[src/rtl/seg_pkg.sv]
// Shared constants for the seven-segment scan driver: idle pin levels and
// active-high glyphs (bit order g..a) for hex codes 0-F.
package seg_pkg;

    localparam logic [7:0] SEG_BLANK = 8'hFF;
    localparam logic [3:0] AN_OFF    = 4'hF;

    localparam logic [6:0] GLYPH_0 = 7'h3F;
    localparam logic [6:0] GLYPH_1 = 7'h06;
    localparam logic [6:0] GLYPH_2 = 7'h5B;
    localparam logic [6:0] GLYPH_3 = 7'h4F;
    localparam logic [6:0] GLYPH_4 = 7'h66;
    localparam logic [6:0] GLYPH_5 = 7'h6D;
    localparam logic [6:0] GLYPH_6 = 7'h7D;
    localparam logic [6:0] GLYPH_7 = 7'h07;
    localparam logic [6:0] GLYPH_8 = 7'h7F;
    localparam logic [6:0] GLYPH_9 = 7'h6F;
    localparam logic [6:0] GLYPH_A = 7'h77;
    localparam logic [6:0] GLYPH_B = 7'h7C;
    localparam logic [6:0] GLYPH_C = 7'h39;
    localparam logic [6:0] GLYPH_D = 7'h5E;
    localparam logic [6:0] GLYPH_E = 7'h79;
    localparam logic [6:0] GLYPH_F = 7'h71;

endpackage

[src/rtl/seg_hex_decoder.sv]
// Combinational hex code to active-high seven-segment glyph (g..a).
module seg_hex_decoder
    import seg_pkg::*;
(
    input  logic [3:0] code,
    output logic [6:0] glyph
);

    always_comb begin
        glyph = GLYPH_0;
        unique case (code)
            4'h0: glyph = GLYPH_0;
            4'h1: glyph = GLYPH_1;
            4'h2: glyph = GLYPH_2;
            4'h3: glyph = GLYPH_3;
            4'h4: glyph = GLYPH_4;
            4'h5: glyph = GLYPH_5;
            4'h6: glyph = GLYPH_6;
            4'h7: glyph = GLYPH_7;
            4'h8: glyph = GLYPH_8;
            4'h9: glyph = GLYPH_9;
            4'hA: glyph = GLYPH_A;
            4'hB: glyph = GLYPH_B;
            4'hC: glyph = GLYPH_C;
            4'hD: glyph = GLYPH_D;
            4'hE: glyph = GLYPH_E;
            4'hF: glyph = GLYPH_F;
        endcase
    end

endmodule

[src/rtl/seg_scan_driver.sv]
// Time-multiplexed 4-digit seven-segment driver with inter-digit blanking and
// frame-coherent capture. Optional digit blinking is built when SEG_BLINK_EN is defined.
module seg_scan_driver
    import seg_pkg::*;
#(
    parameter int REFRESH_DIV = 100000,
    parameter int BLANK_CYC   = 1000,
    parameter int BLINK_DIV   = 25000000
) (
    input  logic        clk,
    input  logic        rst_n,
    input  logic [15:0] digits,
    input  logic [3:0]  dp,
    input  logic [3:0]  blink_mask,
    output logic [7:0]  seg,
    output logic [3:0]  an,
    output logic        frame_start
);

    localparam int SLOT_W = $clog2(REFRESH_DIV);
    localparam logic [SLOT_W-1:0] SLOT_LAST = SLOT_W'(REFRESH_DIV - 1);
    localparam logic [SLOT_W-1:0] BLANK_END = SLOT_W'(BLANK_CYC);

    logic [SLOT_W-1:0] slot_cnt;
    logic [1:0]        idx;
    logic [15:0]       snap_digits;
    logic [3:0]        snap_dp;
    logic              slot_wrap;
    logic              capture;
    logic [6:0]        glyph;
    logic              dark;

    assign slot_wrap = (slot_cnt == SLOT_LAST);
    assign capture   = slot_wrap && (idx == 2'd3);

    seg_hex_decoder u_dec (
        .code  (snap_digits[idx*4 +: 4]),
        .glyph (glyph)
    );

`ifdef SEG_BLINK_EN
    localparam int BLINK_W = $clog2(BLINK_DIV);
    localparam logic [BLINK_W-1:0] BLINK_LAST = BLINK_W'(BLINK_DIV - 1);

    logic [BLINK_W-1:0] blink_cnt;
    logic               blink_phase;
    logic [3:0]         snap_blink;

    // Free-running, independent of the scan so blink rate is set by BLINK_DIV alone.
    always_ff @(posedge clk or negedge rst_n) begin
        if (!rst_n) begin
            blink_cnt   <= '0;
            blink_phase <= 1'b0;
            snap_blink  <= 4'h0;
        end else begin
            if (blink_cnt == BLINK_LAST) begin
                blink_cnt   <= '0;
                blink_phase <= ~blink_phase;
            end else begin
                blink_cnt <= blink_cnt + BLINK_W'(1);
            end
            if (capture)
                snap_blink <= blink_mask;
        end
    end

    assign dark = blink_phase & snap_blink[idx];
`else
    logic unused_blink_mask;
    assign unused_blink_mask = ^blink_mask;
    assign dark = 1'b0;
`endif

    always_ff @(posedge clk or negedge rst_n) begin
        if (!rst_n) begin
            slot_cnt    <= '0;
            idx         <= 2'd0;
            snap_digits <= 16'h0000;
            snap_dp     <= 4'h0;
            seg         <= SEG_BLANK;
            an          <= AN_OFF;
            frame_start <= 1'b0;
        end else begin
            if (slot_wrap) begin
                slot_cnt <= '0;
                idx      <= idx + 2'd1;
            end else begin
                slot_cnt <= slot_cnt + SLOT_W'(1);
            end

            if (capture) begin
                snap_digits <= digits;
                snap_dp     <= dp;
            end
            frame_start <= capture;

            // Every idx change lands inside a blank window, so anodes never overlap.
            if (slot_cnt < BLANK_END) begin
                seg <= SEG_BLANK;
                an  <= AN_OFF;
            end else begin
                an  <= ~(4'b0001 << idx);
                seg <= dark ? SEG_BLANK : {~snap_dp[idx], ~glyph};
            end
        end
    end

endmodule

[config.mk]
export PLATFORM = ihp-sg13g2
export DESIGN_NAME = seg_scan_driver
export DESIGN_NICKNAME = d
export VERILOG_FILES = /design/src/rtl/seg_pkg.sv /design/src/rtl/seg_hex_decoder.sv /design/src/rtl/seg_scan_driver.sv
export SDC_FILE = /design/constraint.sdc
export NUM_CORES = 1
export LEC_CHECK = 0
export ABC_AREA = 1
export CAP_MARGIN = 40
export CORE_MARGIN = 20
export CORE_UTILIZATION = 55
export CTS_CLUSTER_SIZE = 5
export DETAILED_ROUTE_END_ITERATION = 10
export DONT_BUFFER_PORTS = 1
export PLACE_DENSITY = 0.75
export SLEW_MARGIN = 20
export SYNTH_ARGS = -nofsm -noshare
export SYNTH_HDL_FRONTEND = slang
export SYNTH_SLANG_ARGS = --single-unit
[constraint.sdc]
create_clock -name clk -period 1.3 [get_ports clk]
set_input_delay 0.065 -clock clk [delete_from_list [all_inputs] [get_ports clk]]
set_output_delay 0.065 -clock clk [all_outputs]
set_load 0.01 [all_outputs]
# Word level (Yosys, flattened, before mapping)

Memories as Yosys holds them, arrays and structs flattened.
Cells that the tools add are included.

Bits in read-only memories: 112
Output and inout bits: 13
Register bits after elaboration: 52
Memories: 1
Bits of input ports: 26
Word-level logic and storage cells: 25

Memory list:

| name             | words | width | read ports | clocked after memory_dff | wr ports | line                  | text |
|---|---|---|---|---|---|---|---|
| (name not given) | 16    | 7     | 1          | 0                        | 0        | seg_hex_decoder.sv:11 | `unique case (code)` |

$lt $le $gt $ge: 2
Shift operators: 2
Reduce and logical (&&, ||, !) cells: 1
Mux-type cells: 5
Bitwise logic cells: 3
Eq/ne operators: 2
$add $sub $neg: 2

Operators with widths:

| cell                                                                    | number |
|---|---|
| 17-bit by 1-bit adder with 17-bit output (second input constant)        | 1 |
| 17-bit == test (second input constant)                                  | 1 |
| 17-bit by 10-bit < comparator with 1-bit output (second input constant) | 1 |
| 17-bit two-way mux                                                      | 1 |
| 16-bit by 5-bit indexed part select with 4-bit output                   | 1 |
| 8-bit two-way mux                                                       | 1 |
| 7-bit NOT                                                               | 1 |
| 4-bit two-way mux                                                       | 1 |
| 4-bit NOT                                                               | 1 |
| 1-bit by 2-bit << shifter with 4-bit output (first input constant)      | 1 |
| 2-bit by 3-bit < comparator with 1-bit output (second input constant)   | 1 |
| 2-bit by 1-bit adder with 2-bit output (second input constant)          | 1 |
| 1-bit binary-select mux with 2-bit select                               | 1 |
| 2-bit == test (second input constant)                                   | 1 |
| 1-bit logical AND                                                       | 1 |
| 1-bit two-way mux                                                       | 1 |
| 1-bit NOT                                                               | 1 |

# Longest topological paths before layout

Gate-level depths: netlist (run 1).

Depth after elaboration: 4
Gate-level depth with buffers: 11
Mapped depth without buffers: 11

# Hierarchy

A second synthesis (run 1) with hierarchy kept.

Cell total of the unflattened synthesis: 240
Area, all modules: 4357.8 um^2

Modules (own cells, without submodules):

| module          | cells each | instances | seq. area each (um^2) | area each (um^2) |
|---|---|---|---|---|
| seg_scan_driver | 199        | 1         | 2547.4                | 3998.6 |
| seg_hex_decoder | 41         | 1         | 0.0                   | 359.2 |

# Least setup slack after synthesis (run 1)

OpenSTA, ideal clock, no wires.

Path kind: register to register
Start: reg slot_cnt[0]
End: reg slot_cnt[16]
Path buffers: 0
Period minus slack after synthesis: 1351 ps
Required time: 1181 ps
Path slack: -51 ps
Data arrival time: 1232 ps
Setup time: 119 ps
Cell stages (with the launch flop): 10
Cell sequence: dfrbpq_1 > nand2_2 > nor3_2 > nand3_1 > nor3_2 > nand3_1 > nor3_2 > nand2_2 > nand2b_2 > nor2b_2

Cells in the longest elaborated chain, start to end: 2
Elaborated cells on any way between the ends: 3
Those cells by class: add/sub (1); eq/ne (1); mux (1)

Ends and longest elaborated chain:

| item                                                                              | line                                         | text |
|---|---|---|
| start: declaration                                                                | seg_scan_driver.sv:24                        | `logic [SLOT_W-1:0] slot_cnt;` |
| start signal: assignment                                                          | seg_scan_driver.sv:88                        | `slot_cnt <= slot_cnt + SLOT_W'(1);` |
| 17-bit by 1-bit adder with 17-bit output / 17-bit == test (equally long branches) | seg_scan_driver.sv:88, seg_scan_driver.sv:33 |  |
| 17-bit two-way mux *                                                              | seg_scan_driver.sv:84                        | `if (slot_wrap) begin` |

Every way passes the cells marked *; elsewhere a longest branch is shown, timed or not.
A chain may end at the register's enable or synchronous reset.

# Worst setup path after layout (run 1)

Same ends and word-level chain as after synthesis.

==> metrics.txt, run 1 <==
outcome=finished with violations; failing checks=max-fanout violations; chip width=127 um; LEAKAGE=0.171 uW; # IOs=39; Crit Path Max Fanout=3; Die Ht=127 um; final period utilization=0.982; Clk pwr share=0.213; Synth cell types=24; Hold Crit Class=in -> async; largest net degree at the start of global routing=53; GRT Total Usage=0.0569; share of cells above drive strength 1=0.142; die area=16200 um2; maxcap violations=0; synthesis-stage register bit count=52; CTS root buf=buf_4; H-tree depth=3; initial antenna violation count=0; Worst Tran Pin Value=0.182 ns; Mean Syn Cell Area=18.0 um2; critical path type=reg -> reg; Combinational Power Share=0.023; syn nets=259; Final min period=1.28 ns; Pwr per Cell Area=556 nW/um2; sequential fraction of design power=0.765; Switch Pwr=352 uW; initial core utilization=0.582; clk_skew=0.00656 ns; PortBufs=0; synth-to-layout area growth=19.0%; maximum VDD drop=5390 uV; sequential fraction of the synthesis area=0.606; drt total wl=6560 um; core area=7220 um2; row count=22; Ys Warns=1; HPWL Detailed=4340 um; clk sinks=52; fin. max-slew vios=0; CTS Buf Count=9; CTS tree=built; Initial DRC Count=88; Overflow after GRT=0; # diodes=0; routed via count=1646; Clock Latency Late Sink=0.23 ns; count of final setup violators=0; first-pass GRT wire length=10100 um; NumNets Final=313; unrepaired setup endpoints after global routing=yes; post-synthesis cell count=233; worst hold slack=0.0627 ns; switch share=0.127; Post-Syn Area=4200 um2; Fin. Hold Viols=0; CP arrival=1.40 ns; Max Buffers Root-to-Sink=2; tap cells=0; vias per std cell=5.70; Crit path required time=1.42 ns; vias in the first global route=1625; max-fanout violation count=1; startpoint types=register; drt pass-1 iters=4; Internal=2430 uW; relative slew slack=0.927; worst slack, placed=0.0217 ns; Critical Path Sink Type=register; Clk pin slew, worst setup/hold paths=0.05 ns; WL per Instance=22.7 um; DRT antenna net count=0; fmax=0.784 GHz; reg-to-reg slack, setup=0.02 ns; drc violations=0; gpl congestion=0.494; final worst slack=0.0238 ns
layout make-up:
| cell class | count | area, um2 |
|---|---|---|
| Fill cell | 332 | 2220 |
| Inverter | 40 | 221 |
| Clock buffer | 9 | 131 |
| Multi-Input combinational cell | 137 | 1450 |
| Clock inverter | 4 | 21.8 |
| Timing Repair Buffer | 47 | 622 |
| Sequential cell | 52 | 2550 |
worst max-delay path, cell delays in order, from the launching register on:
cell and delay [ns]:
dfrbpq_2 0.20, nand2_2 0.07, nor3_2 0.13, nand3_1 0.14, nor3_2 0.13, nand3_1 0.14, nor3_2 0.15, nand2_2 0.08
nand2b_2 0.04, nor2b_2 0.09
cells by family (layout without fill, tap and decap cells):
logic type,after synthesis,count (layout),share of synthesized area
flip-flops,52,52,0.606
XOR/XNOR,9,9,0.0311
buffers and inverters,44,100,0.0596
AND/OR/NAND/NOR,83,83,0.168
AO/OA/AOI/OAI,29,29,0.0664
multiplexers,16,16,0.0691
final timing paths:
check / startpoint / end / depth (start not counted)
max reg2reg: slot_cnt[0] / slot_cnt[16] / 9
min reg2reg: slot_cnt[2] / slot_cnt[2] / 1
max: slot_cnt[0] / slot_cnt[16] / 9
max in group asynchronous: rst_n / slot_cnt[11] / 1
min: rst_n / seg[2] / 1
min in group clk: slot_cnt[2] / slot_cnt[2] / 1
per-layer routing:
layer | global-route usage | up-vias | wire length [um] | part of all wire
Metal5 | 0 | - | 0 | 0
Metal4 | 0 | 0 | 88 | 0.013
Metal3 | 0.0904 | 17 | 2860 | 0.44
Metal2 | 0.144 | 725 | 3620 | 0.55
Metal1 | - | 904 | - | -
cell usage in the layout, fill, tap and decap left out, types with 5 or more instances in the layout:
| cell type | netlist | final |
|---|---|---|
| a21oi_1 | 10 | 10 |
| buf_1 | 2 | 19 |
| buf_4 | 0 | 10 |
| dfrbpq_1 | 52 | 49 |
| dlygate4sd3_1 | 0 | 20 |
| inv_1 | 40 | 42 |
| mux2_1 | 16 | 16 |
| nand2_1 | 28 | 25 |
| nand2_2 | 2 | 5 |
| nor2_1 | 23 | 16 |
| nor2_2 | 0 | 7 |
| nor3_1 | 10 | 9 |
| o21ai_1 | 14 | 14 |
| xnor2_1 | 6 | 6 |
through the flow:
stage | instance area (um2) | util | TNS (ns) | std cells | power, uW
CTS | 4850 | 0.672 | 0 | 281 | 2770
detailed placement | 4370 | 0.605 | 0 | 248 | 2160
floorplan | 4210 | - | -0.0419 | 233 | 2160
global placement | 4370 | 0.605 | 0 | 248 | 2160
finish | 5000 | 0.692 | 0 | 289 | 2780
global route | 5000 | 0.692 | -0.374 | 289 | 2850
cells in the mapped netlist, drive strengths merged:
cell type   n  area, um2
nand2b      1       14.5
nand3       4       36.3
mux2       16        290
nor4        2       21.8
nor3       13        140
buf         4       32.7
a22oi       3       32.5
and2        1       9.07
nor2b       6       58.1
a21oi      10       90.7
nand2      30        225
xor2        3       43.5
a221oi      2       29.0
and3        1       12.7
nor2       23        167
xnor2       6       87.1
o21ai      14        127
inv        40        218
nand4       2       21.8
dfrbpq     52       2550
power by group through the flow:
| stage | Combinational [uW] | Clock [uW] | Sequential, uW |
|---|---|---|---|
| 2_1_floorplan | 0.0199 | 0 | 2160 |
| 3_3_place_gp | 0.0237 | 0 | 2160 |
| 3_5_place_dp | 0.0237 | 0 | 2160 |
| 4_1_cts | 37.1 | 609 | 2130 |
| 5_1_grt | 66.5 | 663 | 2120 |
| 6_report | 62.9 | 592 | 2130 |
state kept, by name (all words and copies together), names as in the netlist:
| signal | count |
|---|---|
| snap_dp | 4 |
| slot_cnt | 17 |
| snap_digits | 16 |
| idx | 2 |
| frame_start | 1 |
| an | 4 |
| seg | 8 |
timing repair:
action | in CTS | in global routing
hold buffers | 20 | 1
endpoints found under the setup margin | 1 | 27
gates resized for setup | 1 | 17
gates cloned | 0 | 0
setup buffers | 0 | 7
endpoints found under the hold margin | 72 | 52
pin swaps | 0 | 10
Power figures use the tool's default switching activity.
==> inputs of run 2 (changes only) <==
Settings changed: CORE_UTILIZATION 55 to 60, PLACE_DENSITY 0.75 to 0.78.
Clock period 1.3 ns to 1.25 ns, I/O delays scaled along.
==> run 2 against run 1 <==
Compared with the run above: the flow still finishes with violations (max-fanout violations); cell count up 2.8%; maximum frequency up 4.8%; wire length up 12%; critical path type unchanged; critical endpoint is now slot_cnt[14]; largest cell class unchanged.
==> metrics.txt, run 2 (synthesized netlist as in run 1, its figures left out) <==
outcome=finished with violations; failing checks=max-fanout violations; routed via count=1709 (+3.8%); PortBufs=0 (unchanged); Clk pwr share=0.226 (+0.013); Reg2Reg Depth=8 (-1); Metal3 routed WL=2790 um (-2.4%); Max Buffers Root-to-Sink=2 (unchanged); # diodes=0 (unchanged); drc violations=0 (unchanged); Initial DRC Count=73 (-17%); first-pass GRT wire length=11300 um (+12%); Hold Crit Class=in -> async; GRT Total Usage=0.0672 (+0.0102); Reg2Reg Launch Point=slot_cnt[0]; gr busiest metal=Metal2; initial core utilization=0.634 (+0.0522); Die Ht=124 um (-2.9%); final period utilization=0.974 (-0.00746); max reg flops=17 (unchanged); GRT Metal3 Usage=0.0928 (+0.00235); CTS root buf=buf_4; DP Cell Count=251 (+1.2%); most common cell after layout, fill and taps aside=dfrbpq_1; CTS tree=built; Crit path required time=1.36 ns (-0.06 ns); Worst Tran Pin Value=0.179 ns (-0.00314 ns); count of final setup violators=0 (unchanged); initial antenna violation count=0 (unchanged); Worst Path Buf+Inv=1 (+1); most frequent cells in the layout=dfrbpq_1, inv_1, buf_1, nand2_1, dlygate4sd3_1; Critical Path Sink Type=register; maximum VDD drop=8100 uV (+50%); delay-heaviest family, CP=simple AND/OR/NAND/NOR gates; drt total wl=7330 um (+12%); DRT antenna net count=0 (unchanged); Fin. Hold Viols=0 (unchanged); switch share=0.132 (+0.00553); relative slew slack=0.929 (+0.00125); fin cells=297 (+2.8%); # IOs=39 (unchanged); Clock Latency Late Sink=0.24 ns (about the same); Combinational Power Share=0.023 (about the same); gpl congestion=0.505 (+2.2%); GR Metal2 Demand/Resource=0.188 (+0.0445); fmax=0.821 GHz (+4.8%); Switch Pwr=388 uW (+10%); Clk pin slew, worst setup/hold paths=0.05 ns (about the same); Top reg by flops=slot_cnt; crit path to=slot_cnt[14]; CP arrival=1.33 ns (-0.07 ns); unrepaired setup endpoints after global routing=yes; maxcap violations=0 (unchanged); synth-to-layout area growth=21.0%; Crit path depth=8 (-1); clk sinks=52 (unchanged); LEAKAGE=0.133 uW (-22%); grt Metal4 use=0 (unchanged); H-tree depth=3 (unchanged); CTS Buf Count=9 (unchanged); CP Launch Point=slot_cnt[0]; max incr delay on CP=0.21 ns (about the same); HPWL Detailed=4770 um (+9.7%); largest net degree at the start of global routing=53 (unchanged); Finished Core Util=0.767 (+0.0747); chip width=124 um (-2.9%); Regs by FF count=slot_cnt (17), snap_digits (16), seg (8); tap cells=0 (unchanged); Pwr per Cell Area=578 nW/um2 (+4.0%); R2R Path End=slot_cnt[14]; fin. max-slew vios=0 (unchanged); reg-to-reg slack, setup=0.03 ns (about the same); drt pass-1 iters=4 (unchanged); NumNets Final=318 (+1.6%); critical path type=reg -> reg; sequential fraction of design power=0.752 (-0.013); vias in the first global route=1733 (+6.6%); WL per Instance=24.7 um (+8.6%); critical path cell sequence=nand2_2 -> nor3_2 -> nand3_1 -> nor3_2 -> nand3_1 -> buf_2 -> o21ai_1 -> nor2b_2; Final min period=1.22 ns (-0.0584 ns); share of cells above drive strength 1=0.175 (+0.0332); core area=6630 um2 (-8.2%); vias per std cell=5.75 (+1.0%); Metal2 Wirelength=4400 um (+22%); Crit Path Max Fanout=3 (unchanged); Overflow after GRT=0 (unchanged); clk_skew=0.00825 ns (+0.00169 ns); Internal=2550 uW (+5.1%); max-fanout violation count=1 (unchanged); die area=15300 um2 (-5.8%); crit path max-delay cell type=dfrbpq_2; startpoint types=register; Metal4 routed wirelength=136 um (+55%); row count=21 (-4.5%)
## run 2: cell type report
class	instances	area, um2
Fill cell	264	1540
Clock inverter	4	21.8
Timing Repair Buffer	52	659
Sequential cell	52	2560
Inverter	40	230
Clock buffer	12	152
Multi-Input combinational cell	137	1460
## run 2: how the worst min path moves through the flow
stage	slack, ns	end	cells past startpoint
floorplan	0.16	an[0]	0
global placement	0.17	snap_digits[4]	2
detailed placement	0.17	snap_digits[5]	2
CTS	-0.07	an[2]	0
global route	0.03	seg[1]	1
finish	0.05	an[2]	1
## run 2: repair_timing
item / 4_1_cts / 5_1_grt
endpoints found under the hold margin: 72 / 52
endpoints found under the setup margin: 5 / 32
setup buffers: 2 / 7
resized for setup: 6 / 24
cloned: 0 / 0
pin swaps: 1 / 6
hold buffers: 20 / 1
## run 2: layer usage
metal / part of all wire / up-vias
Metal5: 0 / -
Metal4: 0.019 / 0
Metal3: 0.38 / 30
Metal2: 0.60 / 762
Metal1: - / 917
## run 2: power by group through the flow
stage                     clock, uW  sequential [uW]  combinational, uW
after floorplan                   0             2240             0.0201
after global placement            0             2240             0.0239
after detailed placement          0             2240             0.0239
after CTS                       669             2210               39.1
after global routing            736             2210               69.7
final                           664             2210               66.4
## run 2: per-stage QoR
step                      hold WS, ns  setup slack [ns]  power (uW)  area (um2)  setup TNS [ns]
after floorplan                 0.160           -0.0919        2240        4210          -0.137
after global placement          0.165           0.00485        2240        4390               0
after detailed placement        0.173           -0.0115        2240        4390         -0.0255
after CTS                     -0.0662           0.00260        2920        4930               0
after global routing           0.0329           -0.0961        3010        5090          -0.436
final                          0.0514            0.0322        2940        5090               0
==> inputs of run 3 (changes only) <==
Settings changed: CORE_UTILIZATION 60 to 40, PLACE_DENSITY 0.78 to 0.55.
==> run 3 against run 2 <==
Compared with the run above: the run still ends with max-fanout violations unresolved; cell count grew 1.7%; clock skew shrank 0.0032 ns; first-iteration DRC count grew 32%; critical path type unchanged.
==> metrics.txt, run 3 (synthesized netlist as in run 1, its figures left out) <==
Reg2Reg Launch Point=slot_cnt[0]; Pwr per Cell Area=567 nW/um2 (-2.0%); Regs by FF count=slot_cnt (17), snap_digits (16), seg (8); most common cell after layout, fill and taps aside=dfrbpq_1; Critical Path Sink Type=register; synth-to-layout area growth=21.7%; worst hold slack=0.0587 ns (+0.00729 ns); share of cells above drive strength 1=0.146 (-0.0294); Crit path required time=1.37 ns (about the same); clk_skew=0.00508 ns (-0.00317 ns); fin cells=302 (+1.7%); WL per Instance=20.9 um (-15%); Crit Path Max Fanout=3 (unchanged); row count=26 (+24%); max reg flops=17 (unchanged); maxcap violations=0 (unchanged); final period utilization=0.996 (+0.0219); Internal=2530 uW (-1.0%); routed via count=1600 (-6.4%); initial antenna violation count=0 (unchanged); most used cell, CP=nor3_2; Die Ht=143 um (+15%); drc violations=0 (unchanged); chip width=143 um (+15%); Switch Pwr=373 uW (-4.0%); max-fanout violation count=1 (unchanged); crit path max-delay cell type=dfrbpq_2; Worst Tran Pin Value=0.157 ns (-0.0222 ns); critical path type=reg -> reg; # diodes=0 (unchanged); Hold Crit Class=in -> async; critical path cell sequence=nand2_2 -> nor3_2 -> nand3_1 -> nor3_2 -> nand3_1 -> nor3_2 -> nand2_2 -> nand2b_2 -> nor2b_2; clk sinks=52 (unchanged); first-pass GRT wire length=10000 um (-11%); Reg2Reg Depth=9 (+1); Fin. Hold Viols=0 (unchanged); Worst Path Buf+Inv=0 (-1); Max Buffers Root-to-Sink=2 (unchanged); LEAKAGE=0.337 uW (+150%); R2R Path End=slot_cnt[16]; HPWL Detailed=4540 um (-4.9%); NumNets Final=326 (+2.5%); Final min period=1.25 ns (+0.0274 ns); drt pass-1 iters=4 (unchanged); failing checks=max-fanout violations; Top reg by flops=slot_cnt; Clock Latency Late Sink=0.23 ns (about the same); Clk pwr share=0.215 (-0.011); # IOs=39 (unchanged); H-tree depth=3 (unchanged); startpoint types=register; drt total wl=6300 um (-14%); die area=20300 um2 (+33%); sequential fraction of design power=0.763 (+0.011); Initial DRC Count=96 (+32%); largest net degree at the start of global routing=53 (unchanged); tap cells=0 (unchanged); vias per std cell=5.30 (-7.9%); vias in the first global route=1758 (+1.4%); CP arrival=1.36 ns (+0.03 ns); initial core utilization=0.418 (-0.216); CTS tree=built; most frequent cells in the layout=dfrbpq_1, inv_1, buf_1, nand2_1, dlygate4sd3_1; fin. max-slew vios=0 (unchanged); Overflow after GRT=0 (unchanged); maximum VDD drop=6600 uV (-19%); unrepaired setup endpoints after global routing=yes; CTS root buf=buf_4; relative slew slack=0.938 (+0.00887); CTS Buf Count=9 (unchanged); cell area after placement=4460 um2 (+1.6%); DP Cell Count=260 (+3.6%); Clk pin slew, worst setup/hold paths=0.05 ns (about the same); max incr delay on CP=0.20 ns (about the same); GRT Total Usage=0.0451 (-0.0220); PortBufs=0 (unchanged); switch share=0.129 (-0.00340); fmax=0.803 GHz (-2.2%); core area=10000 um2 (+52%); DRT antenna net count=0 (unchanged); gpl congestion=0.493 (-2.4%); reg-to-reg slack, setup=0.005 ns (-0.03 ns); outcome=finished with violations; Combinational Power Share=0.022 (about the same); count of final setup violators=0 (unchanged); delay-heaviest family, CP=simple AND/OR/NAND/NOR gates; post-route cell area=5120 um2 (+0.61%)
[run 3: cell count changes in the layout (fill, tap and decap cells not counted), moves of 3 or more]
cell / change
nor2_1: +3
buf_1: +5
dfrbpq_2: -3
dfrbpq_1: +3
nor2_2: -3
inv_2: -4
inv_1: +4
[run 3: routing by layer]
layer,GRT usage,vias to the layer above,routed length (um)
Metal1,-,925,-
Metal2,0.105,667,3320
Metal3,0.0781,8,2940
Metal4,0,0,36
Metal5,0,-,0
[run 3: what timing repair did]
| action | in CTS | in global routing |
|---|---|---|
| setup endpoints to repair | 12 | 30 |
| endpoints found under the hold margin | 72 | 52 |
| setup buffers | 0 | 8 |
| pin swaps | 3 | 12 |
| resized for setup | 2 | 18 |
| hold buffers | 20 | 1 |
[run 3: worst register-to-register path: stages, from the launching register on]
cell and delay, ns:
dfrbpq_2 0.20, nand2_2 0.07, nor3_2 0.12, nand3_1 0.14
nor3_2 0.13, nand3_1 0.13, nor3_2 0.14, nand2_2 0.08
nand2b_2 0.03, nor2b_2 0.09
[run 3: power groups by stage]
stage	clock, uW	sequential, uW	combinational (uW)
2_1_floorplan	0	2240	0.0201
4_1_cts	644	2210	38.8
3_5_place_dp	0	2240	0.0251
6_report	623	2210	64.8
5_1_grt	699	2210	68.8
3_3_place_gp	0	2240	0.0251
[run 3: layout make-up]
cell class	instances	area (um2)
clock buffer	9	131
inverter	40	223
fill	567	4930
sequential	52	2550
timing repair buffer	60	717
multi-input combinational	137	1470
clock inverter	4	21.8
[run 3: per-stage QoR]
| stage | TNS, ns | worst slack (ns) | utilization | power [uW] |
|---|---|---|---|---|
| 2_1_floorplan | -0.137 | -0.0919 | - | 2240 |
| 3_3_place_gp | 0 | 0.0311 | 0.444 | 2240 |
| 3_5_place_dp | -0.0524 | -0.0146 | 0.444 | 2240 |
| 4_1_cts | 0 | 0.00692 | 0.492 | 2890 |
| 5_1_grt | -0.527 | -0.143 | 0.509 | 2970 |
| 6_report | 0 | 0.00475 | 0.509 | 2900 |
[run 3: worst max-delay path by stage]
stage                            endpoint  slack (ns)  depth (start not counted)          from
after global routing         slot_cnt[16]       -0.14                          9   slot_cnt[0]
final                        slot_cnt[16]       0.005                          9   slot_cnt[0]
after floorplan              slot_cnt[16]       -0.09                          9   slot_cnt[1]
after detailed placement  snap_digits[13]       -0.01                          8  slot_cnt[12]
after CTS                          seg[1]       0.007                          9        idx[0]
after global placement       slot_cnt[15]        0.03                          9   slot_cnt[6]
